### src/rtl/expose_sequencer_if.sv
// Control/drive bundle between the frame controller (master) and expose_sequencer (slave).
// EXPOSE_REPEAT_EN adds the continuous request input.
interface expose_sequencer_if #(
  parameter int unsigned CNT_W = 8,
  parameter int unsigned RST_W = 4
);
  logic             start;
  logic             abort;
  logic [CNT_W-1:0] expose_cycles;
  logic [RST_W-1:0] pixreset_cycles;
  logic             readout_ack;
`ifdef EXPOSE_REPEAT_EN
  logic             continuous;
`endif
  logic             busy;
  logic             pix_reset;
  logic             expose;
  logic             expose_finished;
  logic             readout_req;
  logic             aborted;
  logic [CNT_W-1:0] expose_count;

`ifdef EXPOSE_REPEAT_EN
  modport master (
    output start, abort, expose_cycles, pixreset_cycles, readout_ack, continuous,
    input  busy, pix_reset, expose, expose_finished, readout_req, aborted, expose_count
  );
  modport slave (
    input  start, abort, expose_cycles, pixreset_cycles, readout_ack, continuous,
    output busy, pix_reset, expose, expose_finished, readout_req, aborted, expose_count
  );
`else
  modport master (
    output start, abort, expose_cycles, pixreset_cycles, readout_ack,
    input  busy, pix_reset, expose, expose_finished, readout_req, aborted, expose_count
  );
  modport slave (
    input  start, abort, expose_cycles, pixreset_cycles, readout_ack,
    output busy, pix_reset, expose, expose_finished, readout_req, aborted, expose_count
  );
`endif
endinterface

### src/rtl/expose_sequencer.sv
// Pixel exposure sequencer: pixel-reset phase, exposure phase, then readout handshake.
// Optional EXPOSE_REPEAT_EN: restart a frame directly from DONE while continuous is high.
module expose_sequencer #(
  parameter int unsigned CNT_W = 8,
  parameter int unsigned RST_W = 4
) (
  input logic clk,
  input logic reset,
  expose_sequencer_if.slave bus
);

  typedef enum logic [1:0] {IDLE, PIXRST, EXPOSE, DONE} state_t;

  state_t           state, state_d;
  logic [CNT_W-1:0] n_lat, n_lat_d;
  logic [RST_W-1:0] p_lat, p_lat_d;
  logic [CNT_W-1:0] exp_cnt, exp_cnt_d;
  logic [RST_W-1:0] rst_cnt, rst_cnt_d;
  logic             busy_d, pix_reset_d, expose_d, done_d, aborted_d;
  logic             repeat_c;

`ifdef EXPOSE_REPEAT_EN
  assign repeat_c = bus.continuous;
`else
  assign repeat_c = 1'b0;
`endif

  // Zero-length phases are skipped entirely.
  function automatic state_t first_state(input logic [RST_W-1:0] p, input logic [CNT_W-1:0] n);
    if (p != '0)      return PIXRST;
    else if (n != '0) return EXPOSE;
    else              return DONE;
  endfunction

  // State, counters and registered outputs
  always_ff @(posedge clk or posedge reset) begin
    if (reset) begin
      state               <= IDLE;
      n_lat               <= '0;
      p_lat               <= '0;
      exp_cnt             <= '0;
      rst_cnt             <= '0;
      bus.busy            <= 1'b0;
      bus.pix_reset       <= 1'b0;
      bus.expose          <= 1'b0;
      bus.expose_finished <= 1'b0;
      bus.readout_req     <= 1'b0;
      bus.aborted         <= 1'b0;
    end else begin
      state               <= state_d;
      n_lat               <= n_lat_d;
      p_lat               <= p_lat_d;
      exp_cnt             <= exp_cnt_d;
      rst_cnt             <= rst_cnt_d;
      bus.busy            <= busy_d;
      bus.pix_reset       <= pix_reset_d;
      bus.expose          <= expose_d;
      bus.expose_finished <= done_d;
      bus.readout_req     <= done_d;
      bus.aborted         <= aborted_d;
    end
  end

  assign bus.expose_count = exp_cnt;

  // Next state; counters hold the number of cycles already begun in the current phase
  always_comb begin
    state_d   = state;
    n_lat_d   = n_lat;
    p_lat_d   = p_lat;
    exp_cnt_d = exp_cnt;
    rst_cnt_d = rst_cnt;
    unique case (state)
      IDLE: begin
        if (bus.start) begin
          n_lat_d   = bus.expose_cycles;
          p_lat_d   = bus.pixreset_cycles;
          state_d   = first_state(bus.pixreset_cycles, bus.expose_cycles);
          exp_cnt_d = (state_d == EXPOSE) ? CNT_W'(1) : '0;
          rst_cnt_d = RST_W'(1);
        end
      end
      PIXRST: begin
        if (bus.abort) begin
          state_d = IDLE;
        end else if (rst_cnt == p_lat) begin
          state_d   = (n_lat != '0) ? EXPOSE : DONE;
          exp_cnt_d = (n_lat != '0) ? CNT_W'(1) : '0;
        end else begin
          rst_cnt_d = rst_cnt + RST_W'(1);
        end
      end
      EXPOSE: begin
        if (bus.abort)              state_d = IDLE;
        else if (exp_cnt == n_lat)  state_d = DONE;
        else                        exp_cnt_d = exp_cnt + CNT_W'(1);
      end
      DONE: begin
        if (bus.abort) begin
          state_d = IDLE;
        end else if (bus.readout_ack) begin
          if (repeat_c) begin
            state_d   = first_state(p_lat, n_lat);
            exp_cnt_d = (state_d == EXPOSE) ? CNT_W'(1) : '0;
            rst_cnt_d = RST_W'(1);
          end else begin
            state_d = IDLE;
          end
        end
      end
      default: state_d = IDLE;
    endcase
  end

  // Output values for the coming cycle, decoded from the next state
  always_comb begin
    busy_d      = (state_d != IDLE);
    pix_reset_d = (state_d == PIXRST);
    expose_d    = (state_d == EXPOSE);
    done_d      = (state_d == DONE);
    aborted_d   = bus.abort && (state != IDLE);
  end

endmodule

### src/flat_wrapper.sv
// flat-port wrapper written by rule: the top's interface ports become plain ports
module expose_sequencer_flat 
#(
  parameter int unsigned CNT_W = 8,
  parameter int unsigned RST_W = 4
)
  (clk, reset, bus_start, bus_abort, bus_expose_cycles, bus_pixreset_cycles, bus_readout_ack, bus_busy, bus_pix_reset, bus_expose, bus_expose_finished, bus_readout_req, bus_aborted, bus_expose_count);
  expose_sequencer_if #(.CNT_W(CNT_W), .RST_W(RST_W)) bus_i ();
  input logic clk;
  input logic reset;
  input wire logic [$bits(bus_i.start)-1:0] bus_start;
  input wire logic [$bits(bus_i.abort)-1:0] bus_abort;
  input wire logic [$bits(bus_i.expose_cycles)-1:0] bus_expose_cycles;
  input wire logic [$bits(bus_i.pixreset_cycles)-1:0] bus_pixreset_cycles;
  input wire logic [$bits(bus_i.readout_ack)-1:0] bus_readout_ack;
  output wire logic [$bits(bus_i.busy)-1:0] bus_busy;
  output wire logic [$bits(bus_i.pix_reset)-1:0] bus_pix_reset;
  output wire logic [$bits(bus_i.expose)-1:0] bus_expose;
  output wire logic [$bits(bus_i.expose_finished)-1:0] bus_expose_finished;
  output wire logic [$bits(bus_i.readout_req)-1:0] bus_readout_req;
  output wire logic [$bits(bus_i.aborted)-1:0] bus_aborted;
  output wire logic [$bits(bus_i.expose_count)-1:0] bus_expose_count;
  assign bus_i.start = bus_start;
  assign bus_i.abort = bus_abort;
  assign bus_i.expose_cycles = bus_expose_cycles;
  assign bus_i.pixreset_cycles = bus_pixreset_cycles;
  assign bus_i.readout_ack = bus_readout_ack;
  assign bus_busy = bus_i.busy;
  assign bus_pix_reset = bus_i.pix_reset;
  assign bus_expose = bus_i.expose;
  assign bus_expose_finished = bus_i.expose_finished;
  assign bus_readout_req = bus_i.readout_req;
  assign bus_aborted = bus_i.aborted;
  assign bus_expose_count = bus_i.expose_count;
  expose_sequencer #(.CNT_W(CNT_W), .RST_W(RST_W)) u_core (.clk(clk), .reset(reset), .bus(bus_i));
endmodule
### config.mk
export PLATFORM = ihp-sg13g2
export DESIGN_NAME = expose_sequencer_flat
export DESIGN_NICKNAME = d
export VERILOG_FILES = /design/src/rtl/expose_sequencer_if.sv /design/src/rtl/expose_sequencer.sv /design/src/flat_wrapper.sv
export SDC_FILE = /design/constraint.sdc
export NUM_CORES = 1
export LEC_CHECK = 0
export BUFFER_PORTS_ARGS = -buffer_cell sg13g2_buf_2
export CORE_ASPECT_RATIO = 1.1
export CORE_MARGIN = 25
export CORE_UTILIZATION = 35
export DETAILED_ROUTE_END_ITERATION = 6
export GPL_TIMING_DRIVEN = 0
export MAX_ROUTING_LAYER = Metal4
export PLACE_DENSITY = 0.61
export SYNTH_ARGS = -nofsm -noshare
export SYNTH_HDL_FRONTEND = slang
export SYNTH_SLANG_ARGS = --single-unit
export TNS_END_PERCENT = 50
### constraint.sdc
create_clock -name clk -period 1.7 [get_ports clk]
set_input_delay 0.34 -clock clk [delete_from_list [all_inputs] [get_ports clk]]
set_output_delay 0.34 -clock clk [all_outputs]
set_load 0.03 [all_outputs]
==> results of run 1 <==
[worst register-to-register path, stage by stage (launching register included)]
cell      delay (ns)
dfrbpq_1        0.23
nor2_1          0.22
and2_1          0.14
buf_4           0.11
buf_2           0.10
buf_1           0.20
mux2_1          0.21
[cell families (layout without fill, tap and decap cells)]
logic type	after synthesis	count (layout)
and+or+nand+nor	63	63
xor gates and xnor gates	13	13
buffers and inverters	18	67
AOI/OAI and AO/OA	30	30
DFF	31	31
muxes	14	14
[report_power, final]
group	internal, mW	switching, mW	total, mW
clock network	0.195	0.166	0.360
logic	0.397	0.426	0.823
registers	1.35	0.139	1.49
[layout by cell type, fill, tap and decap left out, types with 8 or more instances in the layout]
| master | Yosys | layout |
|---|---|---|
| o21ai_1 | 11 | 11 |
| buf_1 | 1 | 10 |
| mux2_1 | 14 | 14 |
| buf_2 | 2 | 32 |
| nand2_1 | 9 | 9 |
| nand3_1 | 9 | 9 |
| dfrbpq_1 | 31 | 31 |
| inv_1 | 13 | 14 |
| xor2_1 | 8 | 8 |
| buf_4 | 1 | 10 |
| a21oi_1 | 8 | 8 |
[cells in the mapped netlist, drive strengths merged]
master	instances
nand2	10
nand4	3
dfrbpq	31
nand2b	6
and2	4
buf	5
a221oi	2
mux2	14
o21ai	11
and4	3
nor4	10
nor2b	7
a21o	3
or4	2
inv	13
nor2	6
a21oi	9
xor2	8
nor3	1
a22oi	5
or2	2
nand3	9
xnor2	5
[final cells by class]
| type | instances | area, µm² | share of cell area |
|---|---|---|---|
| Sequential cell | 31 | 1520 | 0.433 |
| Multi-Input combinational cell | 120 | 1380 | 0.394 |
| Timing Repair Buffer | 39 | 337 | 0.0962 |
| Clock buffer | 9 | 131 | 0.0372 |
| Inverter | 13 | 70.8 | 0.0202 |
| Buffer | 5 | 63.5 | 0.0181 |
| Clock inverter | 1 | 5.44 | 0.00155 |
[through the flow]
| step | worst slack [ns] | util | hold WS [ns] | area [µm²] |
|---|---|---|---|---|
| 2_1_floorplan | 0.547 | - | 0.298 | 3030 |
| 3_3_place_gp | 0.149 | 0.396 | 0.324 | 3310 |
| 3_5_place_dp | 0.151 | 0.404 | 0.323 | 3370 |
| 4_1_cts | 0.343 | 0.420 | 0.300 | 3510 |
| 5_1_grt | 0.248 | 0.420 | 0.287 | 3510 |
| 6_report | 0.360 | 0.420 | 0.313 | 3510 |
[flip-flops by register name, summed over array words and instances, names as in the netlist, 2 cells and up]
signal                   count
u_core.state                 2
u_core.bus.expose_count      8
u_core.rst_cnt               4
u_core.n_lat                 8
u_core.p_lat                 4
[metal layers]
| metal | wire length (µm) | track usage | vias to the layer above |
|---|---|---|---|
| Metal1 | - | - | 720 |
| Metal2 | 3250 | 0.115 | 576 |
| Metal3 | 2610 | 0.0636 | 15 |
| Metal4 | 75 | 0 | 0 |
| Metal5 | 0 | - | - |
[worst paths after layout]
path | to | slack (ns) | depth (start not counted)
min reg2reg | u_core.p_lat[3] | 0.33 | 1
max in group asynchronous | u_core.bus.busy | 0.70 | 5
max | u_core.n_lat[5] | 0.36 | 6
min | u_core.n_lat[4] | 0.31 | 2
min in group asynchronous | u_core.state[1] | 0.45 | 3
max reg2reg | u_core.n_lat[5] | 0.36 | 6
==> impl_metrics.ini, run 1 <==
[critical_path]
crit_type = flip-flop to flip-flop
rr_startpoint = u_core.state[0]
slowest_stage = dfrbpq_1
cp-start-kind = flip-flop
slowest_delay_ns = 0.23
arrival_ns = 1.45
setup.worst_path.start = u_core.state[0]
required_ns = 1.81
crit_family = buffers and inverters
crit_buf_inv = 3
worstPathMaxFanout = 8
crit_chain = nor2_1, and2_1, buf_4, buf_2, buf_1, mux2_1
cp-end-kind = flip-flop

[detailed_routing]
final_antenna_net_count = 0
dr_total_vias = 1311
drc = 0
vias_per_cell = 6.01
first_pass_iters = 4
finalWirelength_um = 5940
drt_iter0_markers = 64
avgRoutedWirePerCell_um = 27.3

[power_and_ir_drop]
total_leakage_power_nw = 316
p_per_area_mw_per_mm2 = 761
ir_drop_v = 0.00484
power_mw = 2.67

[clock_tree]
cts_tree = done
cts_sinks = 31
cts_buffer_depth = 2
cts_hold_buf = 0
postCtsSetupRepairBufs = 0
clockRootBuffer = buf_4
cts_max_level = 3
clkLatencyLatePin_ns = 0.23
cts_resized = 0
clk_pin_slew_worst_paths_ns = 0.04
cts_made_buffers = 9

[layout]
drive_gt1_frac = 0.220
nFillCells = 534
nets = 236
fin_cells = 218
syn_to_final_growth_pct = 15.6
insertedDiodeCount = 0

[sta]
finalCriticalPeriod_ns = 1.34
slew_headroom = 0.866
slew_violations = 0
drv_fanout = 0
tightest_slew_ns = 0.335
tns_ns = 0
skew_ns = 0.00398
rsz0062_at_grt = false
hold_viol = 0
finalSetupViolations = 0
period_share = 0.788
fmax_mhz = 746

[yosys]
synthTopCellsByArea = dfrbpq_1 50%, mux2_1 8.4%, xor2_1 3.8%
syn_avg_cell_area_um2 = 18.0
synth_top_area_cell = dfrbpq_1
yosysUniqueCellTypes = 29
synthCells = 169
synth.area.mux_share = 0.0837
yosysWarningCount = 1
syn_area_mm2 = 0.00303
synth-simple-area-share = 0.208
synth-compound-area-share = 0.102
yosys.area.top_type_share = 0.501
ys_ff_latch = 31
syn_nets = 186
synth_xor_area_frac = 0.0622
seq_area_frac_synth = 0.501
synth_comb_area_leader = simple AND/OR/NAND/NOR gates

[floorplanning]
io_pins = 31
num_rows = 25
fp.dieW_um = 139
initial_core_util = 0.363
num_tap_cells = 0
die_h_um = 148
die-area_mm2 = 0.0205
fp.coreArea_mm2 = 0.00835

[global_routing]
grt_pass1_wl_um = 9530
track_usage = 0.0600
grt_pass1_vias = 1409
gr-total-overflow = 0
grt_max_degree = 9
antenna_found_initial = 0

[place]
dp_hpwl_um = 4660
place_inst = 208
io_buffers = 30
gp_routability_congestion = 0.594

[run]
maxCapViolations = 0

[min_path]
min-delay-start = bus_expose_cycles[4]
hp-class = input pin to flip-flop

[status]
outcome = complete, no violations
Note: power is estimated with default switching activity, not from simulation.
==> inputs of run 2 (changes only) <==
- clock period: 1.7 -> 1.3 ns (I/O delays scaled with it)
==> run 2 against run 1 <==
Net effect:
- global-route usage did not move
- count of clock-buffer cells in the layout did not move
- via count rose by 2.4%
- cell area rose by 2.1%
- clock power rose by 31%
- fmax rose by 9.6%
- combinational power rose by 35%
- core utilization rose by 0.87 points
- critical endpoint is now u_core.bus.expose_count[6]
==> impl_metrics.ini, run 2 (synthesis results as in run 1) <==
[power_and_ir_drop]
netSwitchingPower_mw = 0.974
total_leakage_power_nw = 313
p_per_area_mw_per_mm2 = 985
clockPowerShare = 0.134
power_frac_comb = 0.314
switching_share = 0.276
p_int_mw = 2.55
ir_drop_v = 0.00619
power_frac_seq = 0.553

[place]
place_inst = 208
dp_hpwl_um = 4660
gp_routability_congestion = 0.594
dpl_cell_area_mm2 = 0.00337
io_buffers = 30

[layout]
insertedDiodeCount = 0
fin_cells = 220
nFillCells = 528
final_util = 0.429
final_cell_mix = 36 x buf_2, 31 x dfrbpq_1, 14 x mux2_1, 14 x inv_1, 11 x o21ai_1
nets = 238
final_common_cell = buf_2
syn_to_final_growth_pct = 18.0
fin_area_mm2 = 0.00358
drive_gt1_frac = 0.273

[detailed_routing]
dr_total_vias = 1342
drc = 0
first_pass_iters = 4
drt_iter0_markers = 66
avgRoutedWirePerCell_um = 27.2
vias_per_cell = 6.10
finalWirelength_um = 5980
final_antenna_net_count = 0

[clock_tree]
cts_sinks = 31
clockRootBuffer = buf_4
clk_pin_slew_worst_paths_ns = 0.04
cts_buffer_depth = 2
cts_tree = done
cts_hold_buf = 0
clkLatencyLatePin_ns = 0.23
cts_max_level = 3
cts_made_buffers = 9

[min_path]
hp-class = input pin to flip-flop

[run]
maxCapViolations = 0

[sta]
slew_violations = 0
tightest_slew_ns = 0.296
skew_ns = 0.00399
drv_fanout = 0
finalCriticalPeriod_ns = 1.22
hold_viol = 0
finalSetupViolations = 0
rsz0062_at_grt = false
fmax_mhz = 818
slew_headroom = 0.882
period_share = 0.940

[floorplanning]
io_pins = 31
die_h_um = 148
fp.dieW_um = 139
initial_core_util = 0.363
num_tap_cells = 0
die-area_mm2 = 0.0205
fp.coreArea_mm2 = 0.00835
num_rows = 25

[critical_path]
arrival_ns = 1.32
cp-end-kind = flip-flop
worstPathMaxFanout = 8
cp-start-kind = flip-flop
required_ns = 1.40
r2r_slack_ns = 0.08
crit_type = flip-flop to flip-flop

[global_routing]
antenna_found_initial = 0
track_usage = 0.0600
grt_pass1_wl_um = 9530
grt_max_degree = 9
grt_pass1_vias = 1409
gr-total-overflow = 0

[status]
outcome = complete, no violations
run 2: changes by cell type in the layout (fill, tap and decap cells not counted), moves of 2 or more:
cell     previous run  this run
nor2_1              6         4
nor2_2              0         2
a21oi_2             1         3
a21oi_1             8         6
buf_1              10         7
buf_2              32        36
run 2: power groups by stage:
stage	sequential, mW	combinational, mW	clock, mW
after floorplan	2.01	0.726	0
after global routing	1.99	1.21	0.533
after global placement	1.99	1.01	0
final	1.95	1.11	0.472
after detailed placement	1.96	1.08	0
after CTS	1.95	1.09	0.491
run 2: worst paths after layout:
check,cells past startpoint,startpoint,endpoint
hold / removal,2,bus_expose_cycles[4],u_core.n_lat[4]
max in group asynchronous,5,reset,u_core.bus.busy
hold reg to reg,1,u_core.p_lat[3],u_core.p_lat[3]
setup / recovery,8,u_core.state[1],u_core.bus.expose_count[6]
min in group asynchronous,3,reset,u_core.state[1]
setup reg to reg,8,u_core.state[1],u_core.bus.expose_count[6]
run 2: worst max-delay path: stages (launching register included):
cell,delay (ns)
dfrbpq_1,0.19
buf_2,0.09
buf_2,0.12
nor2b_2,0.15
nand2_1,0.10
a21o_2,0.18
buf_8,0.09
or2_1,0.10
a22oi_1,0.09
run 2: through the flow:
step                TNS (ns)  power (mW)  worst slack, ns  hold slack (ns)
finish                     0        3.53           0.0776            0.232
global route               0        3.73           0.0155            0.209
CTS                        0        3.53          0.00445            0.220
detailed placement    -0.822        3.04           -0.169            0.323
global placement      -0.655        3.00           -0.171            0.324
floorplan                  0        2.73            0.164            0.298
run 2: layout make-up:
type	instances	area, µm²	share of cell area
flip-flops and latches	31	1520	0.424
multi-input cells	120	1420	0.395
repair buffers	41	376	0.105
clock buffers	9	131	0.0365
inverters	13	70.8	0.0198
plain buffers	5	63.5	0.0177
clock inverters	1	5.44	0.00152
run 2: routing by layer:
layer | up-vias | wire length [µm] | global-route usage
Metal5 | - | 0 | -
Metal4 | 0 | 119 | 0
Metal3 | 28 | 2600 | 0.0636
Metal2 | 590 | 3260 | 0.115
Metal1 | 724 | - | -
run 2: what timing repair did:
item | in CTS | in global routing
pin swaps | 0 | 1
resized for setup | 2 | 9
gates cloned | 0 | 0
setup endpoints to repair | 10 | 21
setup buffers | 0 | 2
==> inputs of run 3 (changes only) <==
- SETUP_SLACK_MARGIN: default -> 0.5
==> run 3 against run 2 <==
Net effect:
- first-iteration DRC count rose by 21%
- routed wire length up 13%
- flip-flop and latch count stayed put
- register-to-register slack better by 0.10 ns
- cell area increased by 18%
- global-route usage up 0.26 points
- final cell count increased by 20%
==> impl_metrics.ini, run 3 (synthesis results as in run 1) <==
[status]
outcome = complete, no violations

[global_routing]
antenna_found_initial = 0
grt_max_degree = 9
grt_pass1_vias = 1542
gr-total-overflow = 0
grt_pass1_wl_um = 10000
track_usage = 0.0626

[detailed_routing]
avgRoutedWirePerCell_um = 25.6
final_antenna_net_count = 0
drc = 0
wl_metal2_um = 3810
dr_wl_metal4_um = 177
first_pass_iters = 4
dr_wl_metal3_um = 2760
vias_per_cell = 6.03
dr_total_vias = 1592
drt_iter0_markers = 80
finalWirelength_um = 6750

[critical_path]
cp-start-kind = flip-flop
slowest_delay_ns = 0.19
crit_type = flip-flop to flip-flop
worstPathMaxFanout = 8
arrival_ns = 1.20
r2r_slack_ns = 0.18
crit_chain = buf_4, xor2_1, nor4_2, a21o_2, nand2_2, o21ai_1
required_ns = 1.38
cp-end-kind = flip-flop
slowest_stage = dfrbpq_2

[place]
dpl_cell_area_mm2 = 0.00339
place_inst = 207
dp_hpwl_um = 4520
dp_slack_ns = -0.0976
io_buffers = 30
gp_routability_congestion = 0.602

[power_and_ir_drop]
total_leakage_power_nw = 287
ir_drop_v = 0.00646
p_per_area_mw_per_mm2 = 975

[sta]
skew_ns = 0.00901
drv_fanout = 0
slew_headroom = 0.903
fin_ws_ns = 0.180
hold_viol = 0
rsz0062_at_grt = true
fmax_mhz = 893
tightest_slew_ns = 0.243
slew_violations = 0
finalSetupViolations = 0
finalCriticalPeriod_ns = 1.12
period_share = 0.861

[floorplanning]
initial_core_util = 0.363
fp.dieW_um = 139
fp.coreArea_mm2 = 0.00835
die-area_mm2 = 0.0205
die_h_um = 148
io_pins = 31
num_rows = 25
num_tap_cells = 0

[clock_tree]
cts_buffer_depth = 2
cts_tree = done
clkLatencyLatePin_ns = 0.23
cts_max_level = 3
cts_sinks = 31
clk_pin_slew_worst_paths_ns = 0.05
cts_made_buffers = 9
clockRootBuffer = buf_4
cts_hold_buf = 0

[layout]
syn_to_final_growth_pct = 39.4
fin_area_mm2 = 0.00423
fin_cells = 264
drive_gt1_frac = 0.371
nFillCells = 486
final_util = 0.507
final_common_cell = buf_1
final_cell_mix = 40 x buf_1, 35 x buf_2, 16 x dfrbpq_2
regArea_mm2 = 0.00155
nets = 276
multi_input_area_mm2 = 0.00146
insertedDiodeCount = 0

[run]
maxCapViolations = 0

[min_path]
hp-class = input pin to flip-flop
[run 3: cell types whose count changed in the layout (fill, tap and decap cells not counted), sizes merged]
| cell | before | now |
|---|---|---|
| buf | 55 | 99 |
[run 3: critical path: cells and delay by family (launching register included)]
family	cells	cell delay [ns]
compound gates	2	0.31
xor+xnor	1	0.11
buf+inv	1	0.09
flops	1	0.19
simple gates	2	0.27
[run 3: layer usage]
layer,vias to the layer above,global-route usage,share of wire
Metal1,810,-,-
Metal2,745,0.121,0.56
Metal3,37,0.0658,0.41
Metal4,0,0,0.026
Metal5,-,-,0
[run 3: metrics by stage]
stage | power [mW] | setup TNS (ns) | hold slack [ns]
3_3_place_gp | 3.01 | -0.164 | 0.316
3_5_place_dp | 3.04 | -0.141 | 0.314
5_1_grt | 4.35 | 0 | 0.204
6_report | 4.12 | 0 | 0.229
2_1_floorplan | 2.75 | 0 | 0.296
4_1_cts | 3.91 | 0 | 0.215
[run 3: worst paths after layout]
kind | endpoint | cells after the start | start
worst max-delay path | u_core.bus.expose_count[1] | 6 | u_core.bus.expose_count[0]
worst max register to register | u_core.bus.expose_count[1] | 6 | u_core.bus.expose_count[0]
worst min register to register | u_core.p_lat[3] | 1 | u_core.p_lat[3]
max in group asynchronous | u_core.bus.expose | 4 | reset
worst min-delay path | u_core.n_lat[1] | 2 | bus_expose_cycles[1]
min in group asynchronous | u_core.rst_cnt[3] | 2 | reset
[run 3: layout make-up]
class / instances / area share
sequential: 31 / 0.366
clock inverter: 1 / 0.00129
timing repair buffer: 79 / 0.202
multi-input combinational: 120 / 0.346
buffer: 5 / 0.0257
inverter: 13 / 0.0172
clock buffer: 15 / 0.0412
[run 3: timing repair]
| action | CTS | global route |
|---|---|---|
| setup endpoints to repair | 54 | 60 |
| pin swaps | 14 | 10 |
| setup buffers | 21 | 20 |
| gates resized for setup | 38 | 15 |
[run 3: power by group]
part           total (mW)  switching (mW)  internal (mW)
Sequential           1.96           0.177           1.79
Combinational        1.60           0.705          0.895
Clock               0.561           0.254          0.307
